### config.mk
export PLATFORM = asap7
export DESIGN_NAME = line_deserializer
export DESIGN_NICKNAME = d
export VERILOG_FILES = /design/src/rtl/line_deserializer.sv
export SDC_FILE = /design/constraint.sdc
export NUM_CORES = 1
export LEC_CHECK = 0
export ABC_AREA = 1
export BUFFER_PORTS_ARGS = -buffer_cell BUFx2_ASAP7_75t_R
export CAP_MARGIN = 20
export CORE_UTILIZATION = 55
export CORNER = TC
export CTS_BUF_LIST = BUFx4_ASAP7_75t_R
export DETAILED_ROUTE_END_ITERATION = 8
export PLACE_DENSITY = 0.81
export SLEW_MARGIN = 25
export SYNTH_ARGS = -nofsm -noshare
export SYNTH_HDL_FRONTEND = slang
export SYNTH_SLANG_ARGS = --single-unit
### constraint.sdc
# times in ps, capacitances in fF
create_clock -name clk -period 540 [get_ports clk]
set_input_delay 81 -clock clk [delete_from_list [all_inputs] [get_ports clk]]
set_output_delay 81 -clock clk [all_outputs]
set_load 5 [all_outputs]
### src/rtl/line_deserializer.sv
// Collects WORDS words (critical-word-first, wrapping) into one cache line and offers it on a valid/ready port.
// Line is valid the cycle after the last word; abort wins over every other request.
module line_deserializer #(
  parameter  int WORD_W = 32,
  parameter  int WORDS  = 8,
  localparam int IDX_W  = $clog2(WORDS)
) (
  input  logic                      clk,
  input  logic                      rst_n,
  input  logic                      start_valid,
  input  logic [IDX_W-1:0]          start_idx,
  input  logic                      in_valid,
  output logic                      in_ready,
  input  logic [WORD_W-1:0]         in_data,
  output logic                      word_strobe,
  output logic [IDX_W-1:0]          word_idx,
  output logic                      out_valid,
  input  logic                      out_ready,
  output logic [WORD_W*WORDS-1:0]   out_data,
  output logic                      busy,
  input  logic                      abort
);

  typedef enum logic [1:0] {S_IDLE, S_FILL, S_HOLD} state_t;

  localparam logic [IDX_W:0] CNT_LAST = (IDX_W+1)'(WORDS - 1);

  state_t                    state_q;
  logic [IDX_W-1:0]          idx_q;
  logic [IDX_W-1:0]          idx_d;
  logic [IDX_W:0]            cnt_q;
  logic [WORD_W*WORDS-1:0]   line_q;
  logic                      out_valid_q;

  // WORDS is a power of two, so the natural IDX_W-bit overflow is the wrap.
  assign idx_d       = idx_q + IDX_W'(1);

  assign in_ready    = (state_q == S_FILL) && !abort;
  assign word_strobe = in_valid && in_ready;
  assign word_idx    = idx_q;
  assign out_valid   = out_valid_q;
  assign out_data    = line_q;
  assign busy        = (state_q != S_IDLE);

  always_ff @(posedge clk or negedge rst_n) begin
    if (!rst_n) begin
      state_q     <= S_IDLE;
      idx_q       <= '0;
      cnt_q       <= '0;
      line_q      <= '0;
      out_valid_q <= 1'b0;
    end else if (abort) begin
      state_q     <= S_IDLE;
      cnt_q       <= '0;
      out_valid_q <= 1'b0;
    end else begin
      case (state_q)
        S_IDLE: begin
          if (start_valid) begin
            idx_q   <= start_idx;
            cnt_q   <= '0;
            state_q <= S_FILL;
          end
        end
        S_FILL: begin
          if (in_valid) begin
            line_q[idx_q*WORD_W +: WORD_W] <= in_data;
            idx_q <= idx_d;
            cnt_q <= cnt_q + (IDX_W+1)'(1);
            if (cnt_q == CNT_LAST) begin
              state_q     <= S_HOLD;
              out_valid_q <= 1'b1;
            end
          end
        end
        S_HOLD: begin
          // A start alongside the handshake skips the IDLE bubble.
          if (out_ready) begin
            out_valid_q <= 1'b0;
            if (start_valid) begin
              idx_q   <= start_idx;
              cnt_q   <= '0;
              state_q <= S_FILL;
            end else begin
              state_q <= S_IDLE;
            end
          end
        end
        default: begin
          state_q     <= S_IDLE;
          out_valid_q <= 1'b0;
        end
      endcase
    end
  end

endmodule

# Word level (Yosys, flattened, before mapping)
# Cells that the tools add are included.
[word_totals]
regBits = 266
word_cells = 55
inputBits = 41
output_inout_bits = 263
[classes]
eq_ne = 10
bitwise = 1
shifts = 2
n_mux = 22
n_addsub = 3
reduce_logical = 12
[op_table]
columns = ["operator", "n"]
rows = [
  ["256-bit bitwise mux", 1],
  ["32-bit by 34-bit variable shift with 256-bit output, first input constant", 1],
  ["32-bit by 34-bit variable part select with 256-bit output", 1],
  ["8-bit negation with 34-bit output", 1],
  ["4-bit 2-to-1 mux", 4],
  ["4-bit case mux with 3 select lines", 1],
  ["4-bit AND reduction", 3],
  ["2-bit 2-to-1 mux", 5],
  ["3-bit 2-to-1 mux", 3],
  ["3-bit != test, second input constant", 3],
  ["3-bit case mux with 3 select lines", 1],
  ["2-bit != test, second input constant", 3],
  ["2-bit case mux with 3 select lines", 1],
  ["3-bit AND reduction", 2],
  ["1-bit 2-to-1 mux", 5],
  ["4-bit by 1-bit adder with 4-bit output, second input constant", 1],
  ["4-bit by 3-bit equality test with 1-bit output, second input constant", 1],
  ["4-bit nonzero test", 1],
  ["3-bit by 1-bit adder with 3-bit output, second input constant", 1],
  ["3-bit by 2-bit != test with 1-bit output, second input constant", 1],
  ["1-bit case mux with 3 select lines", 1],
  ["3-bit nonzero test", 1],
  ["2-bit by 1-bit equality test with 1-bit output, second input constant", 1],
  ["2-bit equality test, second input constant", 1],
  ["other kinds (5)", 6],
]

# Longest topological paths before layout
# Gate-level depths: netlist of run 1.
[logic_depth]
word_depth = 5
mapped_depth = 9
mapped_depth_nobuf = 7

# Least setup slack after synthesis of run 1
# No wires, ideal clock.
[synth_timing]
path_type = "input-to-output"
from = "in abort"
to = "out word_strobe"
cell_stages = 6
arrival_time_ps = 226.7
n_path_buf = 3
path_slack_ps = 232.3
t_required_ps = 459.0
path_cell_list = "BUFx4f INVx2 NAND2x2 NOR2x2 BUFx4f BUFx2"
[synth_via]
elab_chain_len = 3
[synth_lines]
columns = ["item", "line", "rtl"]
rows = [
  ["start: declaration", "21", "input logic abort"],
  ["1-bit logical NOT", "38", "assign in_ready = (state_q == S_FILL) && !abort;"],
  ["1-bit logical AND", "38", ""],
  ["1-bit logical AND", "39", "assign word_strobe = in_valid && in_ready;"],
  ["end: declaration", "15", "output logic word_strobe,"],
]
# No other way between the ends.

# Final worst setup path of run 1
[layout_timing]
from = "reg state_q[1]"
to = "out word_strobe"
[layout_via]
elab_chain_len = 3
[layout_lines]
columns = ["item", "line", "rtl"]
rows = [
  ["start: declaration", "28", "state_t state_q;"],
  ["start signal: assignment", "47", "state_q <= S_IDLE;"],
  ["start signal: assignment", "53", "state_q <= S_IDLE;"],
  ["start signal: assignment", "62", "state_q <= S_FILL;"],
  ["2-bit by 1-bit equality test with 1-bit output", "38", ""],
  ["1-bit logical AND", "38", ""],
  ["1-bit logical AND", "39", ""],
]
# No other way between the ends.

==> results of run 1 <==
critical path, cell delays in order, from the launching register on:
cell and delay [ps]:
DFFASRHQNx1_ASAP7_75t_R 79, INVx2_ASAP7_75t_R 19, NOR2x2_ASAP7_75t_R 26, NAND2x2_ASAP7_75t_R 25
NOR2x2_ASAP7_75t_R 31, BUFx6f_ASAP7_75t_R 41, BUFx16f_ASAP7_75t_R 35, BUFx2_ASAP7_75t_R 37
report_power, final:
| part | leakage (nW) | internal [W] | total [W] | switching [W] |
|---|---|---|---|---|
| Sequential | 46.2 | 0.000928 | 0.00107 | 0.000141 |
| Clock | 8.42 | 0.000225 | 0.000432 | 0.000207 |
| Combinational | 106 | 0.000578 | 0.00166 | 0.00109 |
registers in the layout (all words and copies together) (netlist names):
signal and flops:
state_q 2, out_valid 1, cnt_q 4, word_idx 3
out_data 256
Yosys cell counts, drive strengths merged:
| cell type | count | area [µm²] |
|---|---|---|
| AND2 | 4 | 0.350 |
| AND3 | 5 | 0.437 |
| AO21 | 166 | 14.5 |
| AOI21 | 2 | 0.233 |
| AOI22 | 2 | 0.292 |
| BUF | 85 | 7.22 |
| DFFASRHQN | 266 | 101 |
| INV | 310 | 13.7 |
| NAND2 | 289 | 25.5 |
| NAND3 | 3 | 0.481 |
| NOR2 | 17 | 1.60 |
| OA21 | 2 | 0.204 |
| OAI21 | 105 | 12.2 |
| OR3 | 160 | 14.0 |
| TIEHI | 1 | 0.0437 |
| XOR2 | 1 | 0.160 |
path summary, 6_finish.rpt:
| check | start | endpoint | slack [ps] |
|---|---|---|---|
| worst max-delay path | state_q[1] | word_strobe | 58 |
| worst min-delay path | rst_n | out_data[161] | 3 |
| worst max register to register | state_q[1] | out_data[36] | 139 |
| worst min register to register | cnt_q[3] | cnt_q[3] | 67 |
| max in group asynchronous | rst_n | out_data[242] | 321 |
| min in group clk | start_idx[0] | word_idx[0] | 23 |
layout make-up:
type	count	area share
sequential	266	0.430
clock buffer	68	0.0296
multi-input combinational	756	0.299
tie	266	0.0496
clock inverter	6	0.00149
inverter	310	0.0584
timing repair buffer	335	0.116
tap	136	0.0169
routing by layer:
| layer | track usage | share of wire | routed length, µm |
|---|---|---|---|
| M4 | 0.0384 | 0.15 | 691 |
| M6 | 0 | 0.00043 | 2 |
| M5 | 0.0318 | 0.039 | 180 |
| M2 | 0.311 | 0.33 | 1540 |
| M7 | 0 | 0 | 0 |
| M3 | 0.255 | 0.48 | 2250 |
through the flow:
step           cell area [µm²]  power (W)  setup slack [ps]  utilization
2_1_floorplan              203    0.00229               232            -
4_1_cts                    233    0.00315              25.6        0.680
3_3_place_gp               224    0.00269               111        0.656
3_5_place_dp               225    0.00273               107        0.659
5_1_grt                    235    0.00326              42.0        0.686
6_report                   235    0.00316              57.5        0.686
kinds of logic after synthesis:
group           count (synthesis)  synth area share
xor+xnor                        1          0.000836
flops                         266             0.526
other cells                     1          0.000228
buf+inv                       395             0.109
simple gates                  478             0.221
compound gates                277             0.143
==> flow_summary.html, run 1 <==
<table>
<tr><th>Metric</th><th>Value</th></tr>
<tr><th colspan="2">Floorplanning</th></tr>
<tr><td>Total die area</td><td>427 µm²</td></tr>
<tr><td>Boundary pin count</td><td>304</td></tr>
<tr><td>Floorplan die height</td><td>20.7 µm</td></tr>
<tr><td>Core area</td><td>342 µm²</td></tr>
<tr><td>Floorplan row count</td><td>68</td></tr>
<tr><td>Starting Density</td><td>0.561</td></tr>
<tr><td>Die X</td><td>20.7 µm</td></tr>
<tr><th colspan="2">Synth</th></tr>
<tr><td>Flop and latch count out of synthesis</td><td>266</td></tr>
<tr><td>Sequential element share of the synthesized area</td><td>0.526</td></tr>
<tr><td>Post-synthesis instance area</td><td>192 µm²</td></tr>
<tr><td>Number of warnings reported in the yosys synthesis log</td><td>1</td></tr>
<tr><td>Yosys cell types</td><td>23</td></tr>
<tr><td>Number of standard cells after synthesis</td><td>1,418</td></tr>
<tr><td>Average size of a mapped cell</td><td>0.135 µm²</td></tr>
<tr><th colspan="2">Timing</th></tr>
<tr><td>Skew final</td><td>5.79 ps</td></tr>
<tr><td>Max transition margin</td><td>0.457</td></tr>
<tr><td>Slew Viols, Final</td><td>0</td></tr>
<tr><td>Slew at the pin closest to its max-slew limit</td><td>174 ps</td></tr>
<tr><td>Period minus WS final</td><td>482 ps</td></tr>
<tr><td>Final period util</td><td>0.893</td></tr>
<tr><td>Worst hold slack after final layout</td><td>3.10 ps</td></tr>
<tr><td>Number of endpoints failing setup at the final stage</td><td>0</td></tr>
<tr><td>Hold Vio Cnt, Final</td><td>0</td></tr>
<tr><td>Aggregate negative setup slack</td><td>0 ps</td></tr>
<tr><td>RSZ-0062 raised after global routing</td><td>false</td></tr>
<tr><td>Achievable frequency</td><td>2070 MHz</td></tr>
<tr><th colspan="2">Critical path</th></tr>
<tr><td>R2R depth</td><td>8</td></tr>
<tr><td>Worst setup EP type</td><td>primary output</td></tr>
<tr><td>Critical path startpoint category</td><td>flop</td></tr>
<tr><td>Worst EP required</td><td>459 ps</td></tr>
<tr><td>Arr. time, crit path</td><td>401 ps</td></tr>
<tr><td>Largest fanout on the critical path</td><td>49</td></tr>
<tr><td>Worst Setup Path Type</td><td>reg -&gt; out</td></tr>
<tr><th colspan="2">Final layout</th></tr>
<tr><td>Final #Nets</td><td>2,022</td></tr>
<tr><td>Most frequent cells in the layout</td><td>INVx1_ASAP7_75t_R, BUFx2_ASAP7_75t_R, NAND2x1_ASAP7_75t_R</td></tr>
<tr><td>Combined area of the multi-input logic cells</td><td>70.0 µm²</td></tr>
<tr><td>Total inserted antenna cells</td><td>0</td></tr>
<tr><td>Layout overhead on the synthesized area</td><td>22.3%</td></tr>
<tr><td>Most common cell after layout, fill and taps aside</td><td>INVx1_ASAP7_75t_R</td></tr>
<tr><td>Finished Layout Cells</td><td>2,143</td></tr>
<tr><td>Sequential cell area in the final layout</td><td>101 µm²</td></tr>
<tr><td>Share of final-layout standard cells stronger than drive strength 1</td><td>0.214</td></tr>
<tr><td>Number of inserted filler cells in the final layout</td><td>1,777</td></tr>
<tr><th colspan="2">Routing</th></tr>
<tr><td>Detail-routed via count per cell</td><td>6.86</td></tr>
<tr><td>Detail-routed net length per standard cell</td><td>2.18 µm</td></tr>
<tr><td>Aggregate routed wire length</td><td>4660 µm</td></tr>
<tr><td>Overall via count from detail_route</td><td>14.7k</td></tr>
<tr><td>Router iterations before antenna repair</td><td>4</td></tr>
<tr><td>Number of DRC markers in iteration 0</td><td>363</td></tr>
<tr><td>Remaining design rule violation count</td><td>0</td></tr>
<tr><td>Antenna Nets Post-Route</td><td>0</td></tr>
<tr><th colspan="2">Clock tree</th></tr>
<tr><td>Post-CTS setup buffer count</td><td>0</td></tr>
<tr><td>Buffer levels on the longest clock path</td><td>3</td></tr>
<tr><td>Number of clock sinks seen by CTS</td><td>266</td></tr>
<tr><td>Root buffer cell</td><td>BUFx4_ASAP7_75t_R</td></tr>
<tr><td>TritonCTS clock tree</td><td>built</td></tr>
<tr><td>Clk Latency, worst-skew pair</td><td>95 ps</td></tr>
<tr><td>Num CTS Buffers</td><td>46</td></tr>
<tr><td>Post-cts repair resize count</td><td>0</td></tr>
<tr><td>Clock-pin transition on the worst setup and hold timing paths</td><td>18 ps</td></tr>
<tr><td>Count of hold buffers inserted by post-cts repair</td><td>0</td></tr>
<tr><td>CTS H-tree lvls</td><td>2</td></tr>
<tr><th colspan="2">Flow run</th></tr>
<tr><td>Max-capacitance violation count</td><td>0</td></tr>
<tr><th colspan="2">Placed design</th></tr>
<tr><td>DP HPWL</td><td>3180 µm</td></tr>
<tr><td>Port Buf Inserts</td><td>303</td></tr>
<tr><td>Gp weighted congestion</td><td>0.562</td></tr>
<tr><td>Dpl cells</td><td>2,063</td></tr>
<tr><th colspan="2">Global routing</th></tr>
<tr><td>Total congestion overflow after global routing</td><td>0</td></tr>
<tr><td>Via count of the first global-routing pass</td><td>13.2k</td></tr>
<tr><td>Total GRT Usage</td><td>0.129</td></tr>
<tr><td>Maximum number of pins on one net before global-route repair</td><td>160</td></tr>
<tr><td>Wire length of the first global-routing pass</td><td>7140 µm</td></tr>
<tr><th colspan="2">Pwr</th></tr>
<tr><td>Power per unit of standard cell area</td><td>13,500 nW/µm²</td></tr>
<tr><td>Leakage dissipation</td><td>161 nW</td></tr>
<tr><td>Maximum ir drop on the vdd rail</td><td>0.00326 V</td></tr>
<tr><th colspan="2">Worst hold path</th></tr>
<tr><td>Worst min-delay path class</td><td>in -&gt; async</td></tr>
<tr><th colspan="2">Outcome</th></tr>
<tr><td>Status</td><td>finished, final reports clean</td></tr>
</table>
No activity file was read; power rests on OpenSTA's default activity.
==> run 2: changes to the inputs <==
--- a/config.mk
+++ b/config.mk
@@ -12,7 +12,7 @@
 export CORNER = TC
 export CTS_BUF_LIST = BUFx4_ASAP7_75t_R
 export DETAILED_ROUTE_END_ITERATION = 8
-export PLACE_DENSITY = 0.81
+export PLACE_DENSITY_LB_ADDON = 0.05
 export SLEW_MARGIN = 25
 export SYNTH_ARGS = -nofsm -noshare
 export SYNTH_HDL_FRONTEND = slang
==> run 2 against run 1 <==
  * Via count fell by 0.74%
  * Worst hold slack improved by 16 ps
  * Combinational power barely moved
  * Core utilization fell by 0.14 points
  * Non-clock buffer count rose by 2
  * Global-route usage barely moved
  * Die area did not move
  * Final area fell by 0.20%
==> flow_summary.html, run 2 (synthesis results as in run 1) <==
<table>
<tr><th>Metric</th><th>Value</th></tr>
<tr><th colspan="2">Timing</th></tr>
<tr><td>Achievable frequency</td><td>2400 MHz (+16%)</td></tr>
<tr><td>Slew at the pin closest to its max-slew limit</td><td>221 ps (+46.7 ps)</td></tr>
<tr><td>Slew Viols, Final</td><td>0 (unchanged)</td></tr>
<tr><td>Aggregate negative setup slack</td><td>0 ps (unchanged)</td></tr>
<tr><td>Hold Vio Cnt, Final</td><td>0 (unchanged)</td></tr>
<tr><td>Max transition margin</td><td>0.311 (-0.146)</td></tr>
<tr><td>Final period util</td><td>0.773 (-0.120)</td></tr>
<tr><td>Worst path setup slack after routing</td><td>123 ps (+65.0 ps)</td></tr>
<tr><td>Skew final</td><td>7.01 ps (+1.22 ps)</td></tr>
<tr><td>Period minus WS final</td><td>417 ps (-65.0 ps)</td></tr>
<tr><td>RSZ-0062 raised after global routing</td><td>false</td></tr>
<tr><td>Number of endpoints failing setup at the final stage</td><td>0 (unchanged)</td></tr>
<tr><th colspan="2">Floorplanning</th></tr>
<tr><td>Boundary pin count</td><td>304 (unchanged)</td></tr>
<tr><td>Total die area</td><td>427 µm² (unchanged)</td></tr>
<tr><td>Core area</td><td>342 µm² (unchanged)</td></tr>
<tr><td>Floorplan die height</td><td>20.7 µm (unchanged)</td></tr>
<tr><td>Floorplan row count</td><td>68 (unchanged)</td></tr>
<tr><td>Starting Density</td><td>0.561 (unchanged)</td></tr>
<tr><td>Die X</td><td>20.7 µm (unchanged)</td></tr>
<tr><th colspan="2">Routing</th></tr>
<tr><td>Router iterations before antenna repair</td><td>3 (-1)</td></tr>
<tr><td>Detail-routed via count per cell</td><td>6.79 (-0.97%)</td></tr>
<tr><td>Number of DRC markers in iteration 0</td><td>276 (-24%)</td></tr>
<tr><td>Overall via count from detail_route</td><td>14.6k (-0.74%)</td></tr>
<tr><td>Aggregate routed wire length</td><td>4690 µm (+0.47%)</td></tr>
<tr><td>Remaining design rule violation count</td><td>0 (unchanged)</td></tr>
<tr><td>Antenna Nets Post-Route</td><td>0 (unchanged)</td></tr>
<tr><td>Detail-routed net length per standard cell</td><td>2.18 µm (+0.24%)</td></tr>
<tr><th colspan="2">Global routing</th></tr>
<tr><td>M3 routing resource usage after global routing</td><td>0.251 (-0.00460)</td></tr>
<tr><td>Total GRT Usage</td><td>0.129 (+0.000303)</td></tr>
<tr><td>Maximum number of pins on one net before global-route repair</td><td>123 (-23%)</td></tr>
<tr><td>Most crowded layer after global routing</td><td>M2</td></tr>
<tr><td>M2 track demand over resource in global routing</td><td>0.309 (-0.00185)</td></tr>
<tr><td>Total congestion overflow after global routing</td><td>0 (unchanged)</td></tr>
<tr><td>Wire length of the first global-routing pass</td><td>7110 µm (-0.50%)</td></tr>
<tr><td>Via count of the first global-routing pass</td><td>12.9k (-2.0%)</td></tr>
<tr><td>M4 track utilization from global routing</td><td>0.0442 (+0.00579)</td></tr>
<tr><th colspan="2">Critical path</th></tr>
<tr><td>Largest incremental delay on the critical path</td><td>78 ps (about the same)</td></tr>
<tr><td>R2R depth</td><td>8 (unchanged)</td></tr>
<tr><td>Largest fanout on the critical path</td><td>16 (-67%)</td></tr>
<tr><td>Top Family by Delay on Critical Path</td><td>simple AND/OR/NAND/NOR gates</td></tr>
<tr><td>Worst EP required</td><td>459 ps (about the same)</td></tr>
<tr><td>Worst setup startpoint</td><td>state_q[1]</td></tr>
<tr><td>Arr. time, crit path</td><td>336 ps (-65 ps)</td></tr>
<tr><td>Critical path startpoint category</td><td>flop</td></tr>
<tr><td>Register-to-Register Setup Slack</td><td>131 ps (-9 ps)</td></tr>
<tr><td>Cell Chain, Critical Path</td><td>INVx2, NOR2x2, NAND2x2, NOR2x2, BUFx2</td></tr>
<tr><td>Sum of buffers and inverters on the critical path</td><td>2 (-2)</td></tr>
<tr><td>Worst-path cell with the longest stage delay</td><td>DFFASRHQNx1_ASAP7_75t_R</td></tr>
<tr><td>Critical path's most frequent cell</td><td>NOR2x2_ASAP7_75t_R</td></tr>
<tr><td>Destination of the critical timing path</td><td>word_strobe</td></tr>
<tr><td>Worst setup EP type</td><td>primary output</td></tr>
<tr><td>Critical register-to-register path endpoint</td><td>out_data[151]</td></tr>
<tr><td>Worst Setup Path Type</td><td>reg -&gt; out</td></tr>
<tr><td>Startpoint of the worst register-to-register path</td><td>state_q[1]</td></tr>
<tr><td>Depth of the critical timing path with buffers and inverters included</td><td>5 (-2)</td></tr>
<tr><th colspan="2">Pwr</th></tr>
<tr><td>Sequential Power Share</td><td>0.338 (about the same)</td></tr>
<tr><td>Part of the total power dissipated in the clock network</td><td>0.139 (+0.002)</td></tr>
<tr><td>Internal</td><td>0.00173 W (about the same)</td></tr>
<tr><td>Leakage dissipation</td><td>159 nW (-0.85%)</td></tr>
<tr><td>Net switching component of the power</td><td>0.00143 W (about the same)</td></tr>
<tr><td>Logic gate share of total power</td><td>0.523 (-0.003)</td></tr>
<tr><td>Switching part of the total</td><td>0.453 (about the same)</td></tr>
<tr><td>Power per unit of standard cell area</td><td>13,500 nW/µm² (+0.16%)</td></tr>
<tr><td>Maximum ir drop on the vdd rail</td><td>0.00337 V (+3.4%)</td></tr>
<tr><th colspan="2">Clock tree</th></tr>
<tr><td>Post-CTS setup buffer count</td><td>0 (unchanged)</td></tr>
<tr><td>Buffer levels on the longest clock path</td><td>3 (unchanged)</td></tr>
<tr><td>TritonCTS clock tree</td><td>built</td></tr>
<tr><td>Clock-pin transition on the worst setup and hold timing paths</td><td>18 ps (about the same)</td></tr>
<tr><td>Num CTS Buffers</td><td>47 (+2.2%)</td></tr>
<tr><td>Clk Latency, worst-skew pair</td><td>97 ps (about the same)</td></tr>
<tr><td>Number of clock sinks seen by CTS</td><td>266 (unchanged)</td></tr>
<tr><td>Root buffer cell</td><td>BUFx4_ASAP7_75t_R</td></tr>
<tr><td>CTS H-tree lvls</td><td>2 (unchanged)</td></tr>
<tr><th colspan="2">Final layout</th></tr>
<tr><td>Core occupancy in the finished layout</td><td>0.685 (-0.00136)</td></tr>
<tr><td>Number of inserted filler cells in the final layout</td><td>1,972 (+11%)</td></tr>
<tr><td>Share of final-layout standard cells stronger than drive strength 1</td><td>0.215 (+0.00146)</td></tr>
<tr><td>Max reg flops</td><td>256 (unchanged)</td></tr>
<tr><td>Most frequent cells in the layout</td><td>INVx1_ASAP7_75t_R, BUFx2_ASAP7_75t_R, NAND2x1_ASAP7_75t_R</td></tr>
<tr><td>Final #Nets</td><td>2,025 (+0.15%)</td></tr>
<tr><td>Layout overhead on the synthesized area</td><td>22.1%</td></tr>
<tr><td>Finished Layout Cells</td><td>2,148 (+0.23%)</td></tr>
<tr><td>Finished layout cell area</td><td>234 µm² (-0.20%)</td></tr>
<tr><td>Total inserted antenna cells</td><td>0 (unchanged)</td></tr>
<tr><th colspan="2">Placed design</th></tr>
<tr><td>Gp weighted congestion</td><td>0.563 (+0.21%)</td></tr>
<tr><td>Standard cell area after detailed placement</td><td>225 µm² (about the same)</td></tr>
<tr><td>Dpl cells</td><td>2,064 (+0.048%)</td></tr>
<tr><td>Setup Slack @ Placement</td><td>129 ps (+21.9 ps)</td></tr>
<tr><td>DP HPWL</td><td>3210 µm (+0.81%)</td></tr>
<tr><td>Port Buf Inserts</td><td>303 (unchanged)</td></tr>
<tr><th colspan="2">Worst hold path</th></tr>
<tr><td>Worst min-delay path class</td><td>in -&gt; async</td></tr>
<tr><th colspan="2">Flow run</th></tr>
<tr><td>Max-capacitance violation count</td><td>0 (unchanged)</td></tr>
<tr><th colspan="2">Outcome</th></tr>
<tr><td>Status</td><td>finished, final reports clean</td></tr>
</table>
-- run 2: cell types whose count changed in the layout (fill, tap and decap cells not counted) --
| cell | previous run | this run |
|---|---|---|
| BUFx2_ASAP7_75t_R | 302 | 304 |
| BUFx24_ASAP7_75t_R | 3 | 1 |
| BUFx6f_ASAP7_75t_R | 13 | 15 |
| BUFx16f_ASAP7_75t_R | 1 | 0 |
| BUFx3_ASAP7_75t_R | 14 | 15 |
| BUFx4_ASAP7_75t_R | 68 | 69 |
| INVx1_ASAP7_75t_R | 303 | 304 |
| INVx2_ASAP7_75t_R | 12 | 13 |
-- run 2: worst min path at each step --
stage	startpoint	end	slack, ps
final	rst_n	out_data[163]	19
after global routing	rst_n	out_data[163]	14
after CTS	rst_n	out_data[163]	11
after detailed placement	cnt_q[3]	cnt_q[3]	66
after global placement	cnt_q[3]	cnt_q[3]	64
after floorplan	rst_n	cnt_q[0]	60
-- run 2: worst reg2reg max path: cells and delay by family (launching register included) --
kind,cells,stage delay (ps)
flops,1,77
simple gates,5,170
buf+inv,3,145
-- run 2: through the flow --
stage	hold slack, ps	total power [W]
5_1_grt	13.8	0.00326
6_report	18.6	0.00316
4_1_cts	10.8	0.00316
3_3_place_gp	63.9	0.00270
2_1_floorplan	59.8	0.00229
3_5_place_dp	65.8	0.00273
-- run 2: layer usage --
| metal | wire length (µm) | part of all wire |
|---|---|---|
| M5 | 202 | 0.043 |
| M2 | 1600 | 0.34 |
| M7 | 0 | 0 |
| M3 | 2240 | 0.48 |
| M6 | 0 | 0 |
| M4 | 639 | 0.14 |
-- run 2: cell type report --
cell class / instances / area, µm² / area share
Clock buffer: 69 / 7.04 / 0.0301
Clock inverter: 8 / 0.467 / 0.00199
Inverter: 310 / 13.7 / 0.0584
Multi-Input combinational cell: 756 / 70.0 / 0.299
Sequential cell: 266 / 101 / 0.431
Tap cell: 136 / 3.97 / 0.0169
Tie cell: 266 / 11.6 / 0.0497
Timing Repair Buffer: 337 / 26.5 / 0.113
-- run 2: repair_timing --
action | in CTS | in global routing
hold endpoints to repair | 23 | 1
setup endpoints to repair | 0 | 0
hold buffers | 1 | 1
gates resized for setup | 0 | 0
-- run 2: power by group through the flow --
stage | sequential (W) | clock [W] | combinational [W]
6_report | 0.00107 | 0.000440 | 0.00165
5_1_grt | 0.00108 | 0.000462 | 0.00172
4_1_cts | 0.00107 | 0.000440 | 0.00165
3_5_place_dp | 0.00108 | 0 | 0.00164
3_3_place_gp | 0.00108 | 0 | 0.00162
2_1_floorplan | 0.00105 | 0 | 0.00124
